File: src/rtl/axi_pkg.sv
// ---------------------------------------------------------------------------
// axi_pkg
// Shared AXI4-Stream definitions for the stream controllers.
//   AXI_DATA_WIDTH  : width of TDATA
//   AXI_USER_WIDTH  : width of TUSER
//   axi4s_payload_t : one stream beat (TDATA, TUSER, TLAST)
//   arb_state_e     : two-state lock FSM used by packet arbiters
// ---------------------------------------------------------------------------
package axi_pkg;

    localparam int AXI_DATA_WIDTH = 16;
    localparam int AXI_USER_WIDTH = 4;

    typedef struct packed {
        logic [AXI_DATA_WIDTH-1:0] tdata;
        logic [AXI_USER_WIDTH-1:0] tuser;
        logic                      tlast;
    } axi4s_payload_t;

    typedef enum logic {
        ARB_IDLE = 1'b0,
        ARB_BUSY = 1'b1
    } arb_state_e;

endpackage

File: src/rtl/axis_skid_buffer.sv
// ---------------------------------------------------------------------------
// axis_skid_buffer
// Two-entry register slice for axi4s_payload_t streams. The input ready is
// driven purely from a register, so the downstream ready never reaches the
// upstream ready combinationally.
//   clk_i        : clock, rising edge
//   rst_ni       : synchronous active-low reset
//   in_valid_i   : upstream valid
//   in_ready_o   : upstream ready (high while the spare entry is empty)
//   in_data_i    : upstream payload
//   out_valid_o  : downstream valid (main entry full)
//   out_ready_i  : downstream ready
//   out_data_o   : downstream payload (main entry)
// ---------------------------------------------------------------------------
module axis_skid_buffer
    import axi_pkg::*;
(
    input  logic           clk_i,
    input  logic           rst_ni,
    input  logic           in_valid_i,
    output logic           in_ready_o,
    input  axi4s_payload_t in_data_i,
    output logic           out_valid_o,
    input  logic           out_ready_i,
    output axi4s_payload_t out_data_o
);

    logic           mainValid_q, mainValid_d;
    logic           spareValid_q, spareValid_d;
    axi4s_payload_t mainData_q, mainData_d;
    axi4s_payload_t spareData_q, spareData_d;
    logic           push;
    logic           pop;

    assign in_ready_o  = !spareValid_q;
    assign out_valid_o = mainValid_q;
    assign out_data_o  = mainData_q;

    assign push = in_valid_i && !spareValid_q;
    assign pop  = mainValid_q && out_ready_i;

    // Main always holds the oldest beat. The spare only fills when a new beat
    // arrives while main is stalled, and it refills main on the next pop.
    // Main data is left untouched when main drains so the output stays quiet.
    always_comb begin
        mainValid_d  = mainValid_q;
        spareValid_d = spareValid_q;
        mainData_d   = mainData_q;
        spareData_d  = spareData_q;
        if (spareValid_q) begin
            if (pop) begin
                mainData_d   = spareData_q;
                spareValid_d = 1'b0;
            end
        end else if (!mainValid_q) begin
            if (push) begin
                mainValid_d = 1'b1;
                mainData_d  = in_data_i;
            end
        end else begin
            if (pop && push) begin
                mainData_d = in_data_i;
            end else if (pop) begin
                mainValid_d = 1'b0;
            end else if (push) begin
                spareValid_d = 1'b1;
                spareData_d  = in_data_i;
            end
        end
    end

    // Register update with synchronous reset that empties both entries.
    always_ff @(posedge clk_i) begin
        if (!rst_ni) begin
            mainValid_q  <= 1'b0;
            spareValid_q <= 1'b0;
            mainData_q   <= '0;
            spareData_q  <= '0;
        end else begin
            mainValid_q  <= mainValid_d;
            spareValid_q <= spareValid_d;
            mainData_q   <= mainData_d;
            spareData_q  <= spareData_d;
        end
    end

endmodule

File: src/rtl/axis_rr_arbiter.sv
// ---------------------------------------------------------------------------
// axis_rr_arbiter
// Packet-granular round-robin arbiter: NUM_INPUTS AXI4-Stream sources share
// one sink. A grant is locked from the first beat until the TLAST beat is
// accepted, and the output goes through a skid buffer.
//   ACLK        : clock, rising edge
//   ARESETN     : synchronous active-low reset
//   s_tvalid    : per-source valid
//   s_tready    : per-source ready (only the granted source, only in BUSY)
//   s_tpayload  : per-source payload, unpacked array
//   m_tvalid    : sink valid
//   m_tready    : sink ready
//   m_tpayload  : sink payload
//   grant_idx   : index of the current or most recent grant
//   busy        : a packet is locked
// ---------------------------------------------------------------------------
module axis_rr_arbiter
    import axi_pkg::*;
#(
    parameter int NUM_INPUTS = 4,
    parameter int IDX_W      = $clog2(NUM_INPUTS)
) (
    input  logic                  ACLK,
    input  logic                  ARESETN,
    input  logic [NUM_INPUTS-1:0] s_tvalid,
    output logic [NUM_INPUTS-1:0] s_tready,
    input  axi4s_payload_t        s_tpayload [NUM_INPUTS],
    output logic                  m_tvalid,
    input  logic                  m_tready,
    output axi4s_payload_t        m_tpayload,
    output logic [IDX_W-1:0]      grant_idx,
    output logic                  busy
);

    arb_state_e     state_q, state_d;
    logic [IDX_W-1:0] grant_q, grant_d;
    logic [IDX_W-1:0] last_q, last_d;
    logic           sbInValid;
    logic           sbInReady;
    axi4s_payload_t sbInData;
    logic           inHandshake;

    // Rotate the requests so the source after 'last' sits at bit 0, take the
    // lowest set bit, then map that position back to a source index.
    function automatic logic [IDX_W-1:0] rrPick(input logic [NUM_INPUTS-1:0] req,
                                               input logic [IDX_W-1:0]      last);
        logic [NUM_INPUTS-1:0] rot;
        logic [IDX_W-1:0]      idx;
        logic [IDX_W-1:0]      pick;
        int                    base;
        base = int'(last) + 1;
        for (int k = 0; k < NUM_INPUTS; k++) begin
            idx    = IDX_W'((base + k) % NUM_INPUTS);
            rot[k] = req[idx];
        end
        pick = last;
        for (int k = NUM_INPUTS - 1; k >= 0; k--) begin
            if (rot[k]) begin
                pick = IDX_W'((base + k) % NUM_INPUTS);
            end
        end
        return pick;
    endfunction

    assign busy      = (state_q == ARB_BUSY);
    assign grant_idx = grant_q;

    // Only the locked source can push into the skid buffer.
    assign sbInValid   = busy && s_tvalid[grant_q];
    assign sbInData    = s_tpayload[grant_q];
    assign inHandshake = sbInValid && sbInReady;

    // Ready fans out from the registered skid-buffer ready, never from m_tready.
    always_comb begin
        s_tready = '0;
        if (state_q == ARB_BUSY) begin
            s_tready[grant_q] = sbInReady;
        end
    end

    // Lock FSM: arbitrate only in IDLE, release as soon as the TLAST beat is
    // accepted on the input side so the next arbitration overlaps the drain.
    always_comb begin
        state_d = state_q;
        grant_d = grant_q;
        last_d  = last_q;
        case (state_q)
            ARB_IDLE: begin
                if (|s_tvalid) begin
                    state_d = ARB_BUSY;
                    grant_d = rrPick(s_tvalid, last_q);
                    last_d  = rrPick(s_tvalid, last_q);
                end
            end
            ARB_BUSY: begin
                if (inHandshake && sbInData.tlast) begin
                    state_d = ARB_IDLE;
                end
            end
            default: state_d = ARB_IDLE;
        endcase
    end

    // State registers; 'last' resets to the top index so source 0 wins first.
    always_ff @(posedge ACLK) begin
        if (!ARESETN) begin
            state_q <= ARB_IDLE;
            grant_q <= '0;
            last_q  <= IDX_W'(NUM_INPUTS - 1);
        end else begin
            state_q <= state_d;
            grant_q <= grant_d;
            last_q  <= last_d;
        end
    end

    axis_skid_buffer u_skid (
        .clk_i       (ACLK),
        .rst_ni      (ARESETN),
        .in_valid_i  (sbInValid),
        .in_ready_o  (sbInReady),
        .in_data_i   (sbInData),
        .out_valid_o (m_tvalid),
        .out_ready_i (m_tready),
        .out_data_o  (m_tpayload)
    );

endmodule

File: config.mk
export PLATFORM = asap7
export DESIGN_NAME = axis_rr_arbiter
export DESIGN_NICKNAME = d
export VERILOG_FILES = /design/src/rtl/axi_pkg.sv /design/src/rtl/axis_skid_buffer.sv /design/src/rtl/axis_rr_arbiter.sv
export SDC_FILE = /design/constraint.sdc
export NUM_CORES = 1
export LEC_CHECK = 0
export BUFFER_PORTS_ARGS = -buffer_cell BUFx4_ASAP7_75t_R
export CAP_MARGIN = 20
export CORE_ASPECT_RATIO = 0.6
export CORE_MARGIN = 1
export CORE_UTILIZATION = 40
export CORNER = BC
export CTS_CLUSTER_DIAMETER = 10
export DETAILED_ROUTE_END_ITERATION = 6
export MAX_ROUTING_LAYER = M5
export PLACE_DENSITY_LB_ADDON = 0.1
export SETUP_SLACK_MARGIN = 40.0
export SLEW_MARGIN = 20
export SYNTH_ARGS = -nofsm -noshare
export SYNTH_HDL_FRONTEND = slang
export SYNTH_SLANG_ARGS = --single-unit
File: constraint.sdc
# times in ps, capacitances in fF
create_clock -name ACLK -period 460 [get_ports ACLK]
set_input_delay 69 -clock ACLK [delete_from_list [all_inputs] [get_ports ACLK]]
set_output_delay 69 -clock ACLK [all_outputs]
set_load 1 [all_outputs]
==> flow_summary.ini, run 1 <==
[grt]
grt_pass1_wl_um = 2150
overflow = 0
grt_pass1_vias = 4252
grt_max_degree = 89
gr-usage-all-layers_pct = 11.7

[routing]
num_vias = 4617
routed_wirelength_um = 1350
dr.pass1.iters = 4
drtIter0Drc = 154
via_per_inst = 7.33
ant_nets = 0
drc = 0
post_drt_wl_per_cell_um = 2.14

[setup_path]
cpMostUsedCell = INVx1
cp_slowest_cell = DFFHQNx1
end_kind = output pin
worst-setup-path-type = reg -> out
startpoint_type = flop
critPathArrivalTime_ps = 226
path_cells = INVx1 -> OR4x1 -> INVx1 -> BUFx4
required_ps = 391
max_stage_delay_ps = 58
path_max_fanout = 23

[layout]
final_core_util_pct = 51.1
antenna_cells = 0
nNetsFinal = 656
layout-area-overhead-vs-synth_pct = 22.7
fillCellCount = 709
drive_gt1_share_pct = 41.9
final_cells = 630

[yosys]
yosysSeqAreaShare_pct = 26.7
avgSynthCellArea_um2 = 0.112
synthCells = 480
synthesis.area_um2 = 53.6
syn_nets = 571
synth_cell_types = 31
ys_ff_latch = 49
ys.flop_type = DFFHQNx1
yosys_warnings = 1
synth-async-reset-ratio_pct = 0

[sta]
slew_viol_final = 0
final.min_clock_period_ps = 295
period_share_pct = 64.1
final.setup.tns_ps = 0
rsz0062_at_grt = no
clock.fmax_ghz = 3.39
finClkSkew_ps = 3.92
final-setup-viol-count = 0
fin_hold_ws_ps = 42.3
worstMarginPinSlew_ps = 232
layout_setup_ws_ps = 165
hold_viol_final = 0
maxSlewHeadroom_pct = 27.6

[pwr]
ir_drop_v = 0.00260
p_leak_nw = 42.3
powerDensity_nw_per_um2 = 8790

[floorplanning]
die_w_um = 16.9
ios = 120
rows = 32
die_area_um2 = 186
core_um2 = 129
initial_core_util_pct = 41.6
dieHeight_um = 11.0

[run]
cap_viol_max_count = 0

[clocking]
htree_levels = 2
clk_latency_ps = 46
cts_tree = done
cts.sinks = 49
postCtsSetupBuffers = 0
cts_hold_buf = 0
clockRootBuffer = BUFx4
cts.clk_slew.worst_paths_ps = 23
ctsResizeCount = 0
cts_buffers = 5
cts.path.max_buffers = 2

[placed_design]
dp_cells = 622
gp_congestion = 0.633
hpwl_um = 995
dp_slack_ps = 182
io_buffers = 119

[outcome]
status = finished clean

[min_path]
min_path_type = reg -> reg
-- layout by cell type (no fill, tap or decap), types with 2 or more instances in the layout --
master	Yosys	layout
INVx6	0	2
NAND2x1	42	42
AND2x2	13	13
OR3x1	45	45
AO222x2	19	19
AOI21x1	5	5
NOR2x1	25	25
OA211x2	22	22
OA21x2	26	26
DFFHQNx1	49	48
INVx1	55	54
OR4x1	3	3
OAI21x1	20	20
AND3x1	28	28
AOI211x1	3	3
AND4x1	2	2
BUFx4	0	124
INVx2	1	2
AO21x1	49	49
AO211x2	2	2
OR2x2	20	20
-- layout make-up --
type | count | area [um2] | area share [%]
multi-input combinational | 331 | 33.5 | 50.9
sequential | 49 | 14.3 | 21.8
timing repair buffer | 121 | 12.4 | 18.8
inverter | 57 | 2.57 | 3.90
tap | 64 | 1.87 | 2.84
clock buffer | 6 | 0.948 | 1.44
clock inverter | 2 | 0.233 | 0.355
-- synth_stat cells, types with 13 or more instances --
cell	instances	area share, %
AO21x1	49	8.0
NAND2x1	42	6.9
OR2x2	20	3.3
AND2x2	13	2.1
OR3x1	45	7.3
AND3x1	28	4.6
OA211x2	22	4.8
OAI21x1	20	4.4
BUFx2	39	5.3
INVx1	55	4.5
AO222x2	19	6.2
DFFHQNx1	49	27
OA21x2	26	4.9
NOR2x1	25	4.1
-- report_power, final --
group / switching (W) / total [W] / internal, W
clock network: 0.0000610 / 0.000120 / 0.0000594
registers: 0.00000780 / 0.000191 / 0.000183
logic: 0.000126 / 0.000267 / 0.000141
-- cells by family after synthesis --
| family | share of synthesized area [%] |
|---|---|
| buf+inv | 10.9 |
| compound gates | 32.8 |
| simple gates | 29.6 |
| flops | 26.7 |
-- per-layer routing --
| metal | global-route usage (%) | vias to the layer above | routed length, um |
|---|---|---|---|
| M7 | - | - | 0 |
| M6 | - | 0 | 0 |
| M3 | 14.5 | 297 | 541 |
| M2 | 23.6 | 2398 | 597 |
| M4 | 3.54 | 82 | 158 |
| M5 | 2.50 | 0 | 54 |
| M1 | - | 1840 | - |
-- path summary, 6_finish.rpt --
path	startpoint	endpoint	slack, ps	cells past startpoint
hold / removal	u_skid.spareData_q[18]$_SDFFE_PN0P_	u_skid.spareData_q[18]$_SDFFE_PN0P_	42	2
setup reg to reg	grant_idx[1]$_SDFFE_PN0P_	u_skid.spareData_q[2]$_SDFFE_PN0P_	186	6
setup / recovery	u_skid.spareValid_q$_SDFF_PN0_	s_tready[3]	165	4
hold reg to reg	u_skid.spareData_q[18]$_SDFFE_PN0P_	u_skid.spareData_q[18]$_SDFFE_PN0P_	42	2
-- critical path: cells and delay by family, from the launching register on --
| kind | cells | cell delay (ps) |
|---|---|---|
| AND/OR/NAND/NOR | 1 | 38 |
| flip-flops | 1 | 58 |
| buffers and inverters | 3 | 81 |
-- registers in the layout (all words and copies together), names as in the netlist --
signal,flops
busy,1
grant_idx,2
last_q,2
u_skid.out_data_o,21
u_skid.out_valid_o,1
u_skid.spareData_q,21
u_skid.spareValid_q,1
-- metrics by stage --
step	area, um2	power, W
after detailed placement	64.6	0.000464
final	65.8	0.000578
after floorplan	53.6	0.000400
after global placement	64.6	0.000462
after global routing	65.8	0.000597
after CTS	65.8	0.000579
No activity file was read; power rests on OpenSTA's default activity.
==> run 2: changes to the inputs <==
Settings changed: ABC_AREA from default to 1.
Clock period 460 ps to 278 ps, I/O delays scaled along.
==> run 2 against run 1 <==
  * Core utilization increased by 2.4 points
  * Sequential power up 93%
  * Cell count is 12% lower
  * Clock power grew 35%
  * Largest power group unchanged
  * Synthesized area is 12% lower
  * Sequential share of layout area increased by 2.0 points
  * First-iteration DRC count down 36%
==> flow_summary.ini, run 2 <==
[layout]
final_common_cell = BUFx4
layout-area-overhead-vs-synth_pct = 28.1
layout_common_cells = 124 x BUFx4, 50 x AOI21x1, 49 x AO21x1, 48 x NOR2x1, 47 x DFFHQNx1
fillCellCount = 621
antenna_cells = 0
nNetsFinal = 583
drive_gt1_share_pct = 36.5

[yosys]
synthesis.area_um2 = 47.1
synth_top_area_share_pct = 30.3
synth_cell_types = 23
yosysSeqAreaShare_pct = 30.3
ys.flop_type = DFFHQNx1
synth.most_common_cell = AOI21x1
synthTopCellsByCount = 50 x AOI21x1, 49 x AO21x1, 49 x DFFHQNx1, 49 x NOR2x1, 40 x AO22x1
yosys.area.top_type = DFFHQNx1
synth-async-reset-ratio_pct = 0
synthCells = 388
ys_top_cells_by_area = DFFHQNx1 30%, AOI21x1 12%, AO22x1 11%
syn_nets = 479
avgSynthCellArea_um2 = 0.121
yosys_warnings = 1
ys_ff_latch = 49

[sta]
final.min_clock_period_ps = 232
clock.fmax_ghz = 4.31
final-setup-viol-count = 0
rsz0062_at_grt = no
maxSlewHeadroom_pct = 66.3
final.setup.tns_ps = 0
hold_viol_final = 0
slew_viol_final = 0
period_share_pct = 83.4
worstMarginPinSlew_ps = 108
finClkSkew_ps = 2.90

[outcome]
status = finished clean

[setup_path]
cpMostUsedCell = NOR2x2
critPathArrivalTime_ps = 269
cp.buffers_inverters = 2
cp_slowest_cell = DFFHQNx2
crit_family = flip-flops
worst-setup-path-type = reg -> reg
path_max_fanout = 42
required_ps = 315
max_stage_delay_ps = 59
r2r_slack_ps = 46
path_cells = INVx5 -> NOR2x2 -> AOI22x1 -> AOI21x1 -> OAI21x1 -> BUFx6f -> NOR2x1 -> NOR2x2
ff2ff_path_depth = 8
r2r-start = grant_idx[0]$_SDFFE_PN0P_
startpoint_type = flop
reg2reg_to = u_skid.out_data_o[3]$_SDFFE_PN0P_
end_kind = flop

[clocking]
cts.sinks = 49
clockRootBuffer = BUFx4
cts_buffers = 5
cts_hold_buf = 0
ctsResizeCount = 0
cts_tree = done
postCtsSetupBuffers = 0
htree_levels = 2
cts.path.max_buffers = 2
cts.clk_slew.worst_paths_ps = 22
clk_latency_ps = 44

[grt]
grt_pass1_vias = 3430
grt_pass1_wl_um = 1790
overflow = 0
grt_max_degree = 43
gr-usage-all-layers_pct = 11.0

[min_path]
min_path_type = in -> reg
whs_endpoint = u_skid.out_valid_o$_SDFFE_PN0N_
hp-start = ARESETN
holdPathStages = 2

[placed_design]
hpwl_um = 918
gp_congestion = 0.595
io_buffers = 119

[floorplanning]
core_um2 = 113
ios = 120
die_w_um = 16.0
rows = 30
die_area_um2 = 167
dieHeight_um = 10.4
initial_core_util_pct = 41.7

[pwr]
p_leak_nw = 36.4
powerDensity_nw_per_um2 = 19000
power.total_w = 0.00114
ir_drop_v = 0.00314

[routing]
routed_wirelength_um = 1140
ant_nets = 0
num_vias = 3618
dr.pass1.iters = 3
drc = 0
drtIter0Drc = 99
via_per_inst = 6.54
post_drt_wl_per_cell_um = 2.06

[run]
cap_viol_max_count = 0
[run 2: changes by cell type after synthesis, sizes merged, moves of 15 or more]
| cell | before | now |
|---|---|---|
| AOI21 | 5 | 50 |
| OR3 | 45 | 0 |
| NOR2 | 25 | 65 |
| AO22 | 1 | 40 |
| AND3 | 28 | 3 |
| OA21 | 26 | 4 |
| OA211 | 22 | 0 |
| AO222 | 19 | 0 |
| INV | 57 | 38 |
| OR2 | 20 | 1 |
| BUF | 43 | 28 |
[run 2: cell families after synthesis]
| logic type | after synthesis | synth area share (%) |
|---|---|---|
| flops | 49 | 30.3 |
| buf+inv | 66 | 8.86 |
| simple gates | 118 | 23.9 |
| xor+xnor | 2 | 0.681 |
| compound gates | 153 | 36.2 |
[run 2: layer usage]
metal  routed length (um)  global-route usage (%)  part of all wire (%)  vias to the layer above
M7                      0                       -                     0                        -
M6                      0                       -                     0                        0
M5                     22                    1.72                   1.9                        0
M4                    182                    6.20                    16                       25
M3                    368                    11.0                    32                      237
M2                    564                    23.4                    50                     1850
M1                      -                       -                     -                     1506
[run 2: worst max path at each step]
stage                                          to                 startpoint  slack [ps]  cells after the start
2_1_floorplan   u_skid.out_data_o[0]$_SDFFE_PN0P_  grant_idx[0]$_SDFFE_PN0P_          83                      7
3_3_place_gp       u_skid.spareValid_q$_SDFF_PN0_  grant_idx[1]$_SDFFE_PN0P_          45                      6
3_5_place_dp       u_skid.spareValid_q$_SDFF_PN0_  grant_idx[1]$_SDFFE_PN0P_          41                      6
5_1_grt        u_skid.out_data_o[14]$_SDFFE_PN0P_  grant_idx[0]$_SDFFE_PN0P_          41                      8
4_1_cts            u_skid.spareValid_q$_SDFF_PN0_  grant_idx[1]$_SDFFE_PN0P_          44                      6
6_report        u_skid.out_data_o[3]$_SDFFE_PN0P_  grant_idx[0]$_SDFFE_PN0P_          46                      8
[run 2: worst register-to-register path: stages (launching register included)]
cell	delay (ps)
DFFHQNx2	59
INVx5	11
NOR2x2	25
AOI22x1	21
AOI21x1	18
OAI21x1	14
BUFx6f	24
NOR2x1	43
NOR2x2	9
[run 2: per-stage QoR]
step	setup slack, ps	cell area, um2	cells	util, %	hold WS (ps)
2_1_floorplan	82.6	47.1	388	-	41.9
3_3_place_gp	45.0	59.2	545	52.5	43.7
3_5_place_dp	41.3	59.2	545	52.5	43.9
4_1_cts	44.2	60.1	553	53.3	12.4
5_1_grt	41.2	60.3	553	53.4	11.8
6_report	46.1	60.3	553	53.4	13.3
[run 2: final cells by class]
| class | instances | area [um2] | share of cell area, % |
|---|---|---|---|
| clock inverter | 2 | 0.146 | 0.242 |
| clock buffer | 6 | 0.744 | 1.23 |
| multi-input combinational | 273 | 28.7 | 47.7 |
| inverter | 38 | 1.81 | 3.00 |
| timing repair buffer | 125 | 12.8 | 21.2 |
| sequential | 49 | 14.3 | 23.7 |
| tap | 60 | 1.75 | 2.90 |
[run 2: power breakdown]
| group | internal [W] | switching [W] |
|---|---|---|
| clock | 0.0000716 | 0.0000908 |
| sequential | 0.000331 | 0.0000363 |
| combinational | 0.000277 | 0.000335 |
==> run 3: changes to the inputs <==
Settings changed: ABC_AREA 1 to 0.
Clock period 278 ps to 240 ps, I/O delays scaled along.
==> run 3 against run 2 <==
  * Non-clock buffer count grew 39
  * Clock-buffer cell count grew 2
  * Die area grew 12%
  * Critical path type is now reg -> out
  * Largest power group unchanged
  * Clock power grew 70%
  * Worst setup slack lost 23 ps
  * Combinational power is essentially flat
  * Flip-flop and latch count is the same
  * Via count grew 37%
  * Hold slack gained 0.64 ps
  * Register-to-register slack lost 22 ps
  * Critical endpoint is now s_tready[3]
  * Sequential share of layout area shrank 4.1 points
  * Power grew 10%
==> flow_summary.ini, run 3 (synthesis gave the netlist of run 1 again) <==
[outcome]
status = finished clean

[sta]
final.setup.tns_ps = 0
fin_hold_ws_ps = 14.0
clock.fmax_ghz = 4.62
worstMarginPinSlew_ps = 61.6
final-setup-viol-count = 0
hold_viol_final = 0
maxSlewHeadroom_pct = 80.7
finClkSkew_ps = 2.81
period_share_pct = 90.2
slew_viol_final = 0
rsz0062_at_grt = yes
final.min_clock_period_ps = 216

[placed_design]
io_buffers = 119
place_area_um2 = 66.1
dp_cells = 636
hpwl_um = 1100
gp_congestion = 0.625

[clocking]
htree_levels = 2
cts_hold_buf = 0
clk_latency_ps = 44
cts_buffers = 5
cts.clk_slew.worst_paths_ps = 22
cts.path.max_buffers = 2
clockRootBuffer = BUFx4
cts.sinks = 49
cts_tree = done

[layout]
final_common_cell = BUFx4
drive_gt1_share_pct = 46.5
final_cells = 675
fillCellCount = 696
finalInstanceArea_um2 = 72.9
final_core_util_pct = 56.6
layout_common_cells = 120 x BUFx4, 54 x INVx1, 49 x AO21x1, 46 x DFFHQNx1, 45 x OR3x1
layout-area-overhead-vs-synth_pct = 35.9
antenna_cells = 0
nNetsFinal = 701

[setup_path]
critPathArrivalTime_ps = 180
path_max_fanout = 6
worst-setup-path-type = reg -> out
end_kind = output pin
startpoint_type = flop
required_ps = 204

[routing]
num_vias = 4942
post_drt_wl_per_cell_um = 2.29
dr.pass1.iters = 4
drtIter0Drc = 156
dr_wl_m3_um = 598
ant_nets = 0
via_per_inst = 7.32
drc = 0
wl_m4_um = 189
routed_wirelength_um = 1550
wl_m2_um = 691

[run]
cap_viol_max_count = 0

[floorplanning]
initial_core_util_pct = 41.6
rows = 32
die_area_um2 = 186
ios = 120
core_um2 = 129
die_w_um = 16.9
dieHeight_um = 11.0

[grt]
overflow = 0
grt_pass1_wl_um = 2300
gr-usage-all-layers_pct = 12.6
grt_max_degree = 41
grt_pass1_vias = 4366

[min_path]
min_path_type = in -> reg

[pwr]
p_leak_nw = 51.8
powerDensity_nw_per_um2 = 17200
ir_drop_v = 0.00422
## run 3: worst paths after layout
kind,slack [ps],endpoint,cells past startpoint,start
min reg2reg,43,u_skid.spareData_q[5]$_SDFFE_PN0P_,2,u_skid.spareData_q[5]$_SDFFE_PN0P_
min,14,u_skid.out_valid_o$_SDFFE_PN0N_,3,m_tready
max,24,s_tready[3],4,grant_idx[1]$_SDFFE_PN0P_
max reg2reg,24,u_skid.spareData_q[20]$_SDFFE_PN0P_,7,grant_idx[1]$_SDFFE_PN0P_
## run 3: cell type report
type / count / area [um2] / area share (%)
Clock buffer: 8 / 1.46 / 2.00
Inverter: 57 / 2.57 / 3.52
Multi-Input combinational cell: 333 / 34.0 / 46.7
Sequential cell: 49 / 14.3 / 19.7
Tap cell: 64 / 1.87 / 2.56
Timing Repair Buffer: 164 / 18.6 / 25.6
## run 3: routing by layer
metal	vias to the layer above	track usage, %	share of wire (%)
M7	-	-	0
M1	1936	-	-
M5	0	2.67	4.3
M3	371	15.6	39
M6	0	-	0
M2	2551	26.2	45
M4	84	3.30	12
## run 3: through the flow
stage | setup WS [ps] | total power [W]
2_1_floorplan | 46.5 | 0.000766
3_3_place_gp | 29.5 | 0.000903
3_5_place_dp | 26.6 | 0.000904
4_1_cts | 23.9 | 0.00122
5_1_grt | 18.3 | 0.00129
6_report | 23.6 | 0.00126
## run 3: critical path, stage by stage, from the launching register on
cell,delay [ps]
DFFHQNx2,62
BUFx24,29
OR4x1,23
INVx1,8
BUFx4f,13
## run 3: timing repair
action,CTS,global route
gates resized for setup,16,20
setup endpoints to repair,46,47
cloned,3,4
setup buffers,16,8
pin swaps,1,4
## run 3: power breakdown
| group | leakage (nW) | switching, W | internal [W] |
|---|---|---|---|
| logic | 42.3 | 0.000270 | 0.000345 |
| registers | 8.10 | 0.0000165 | 0.000351 |
| clock network | 1.34 | 0.000109 | 0.000166 |
| total | 51.8 | 0.000395 | 0.000862 |
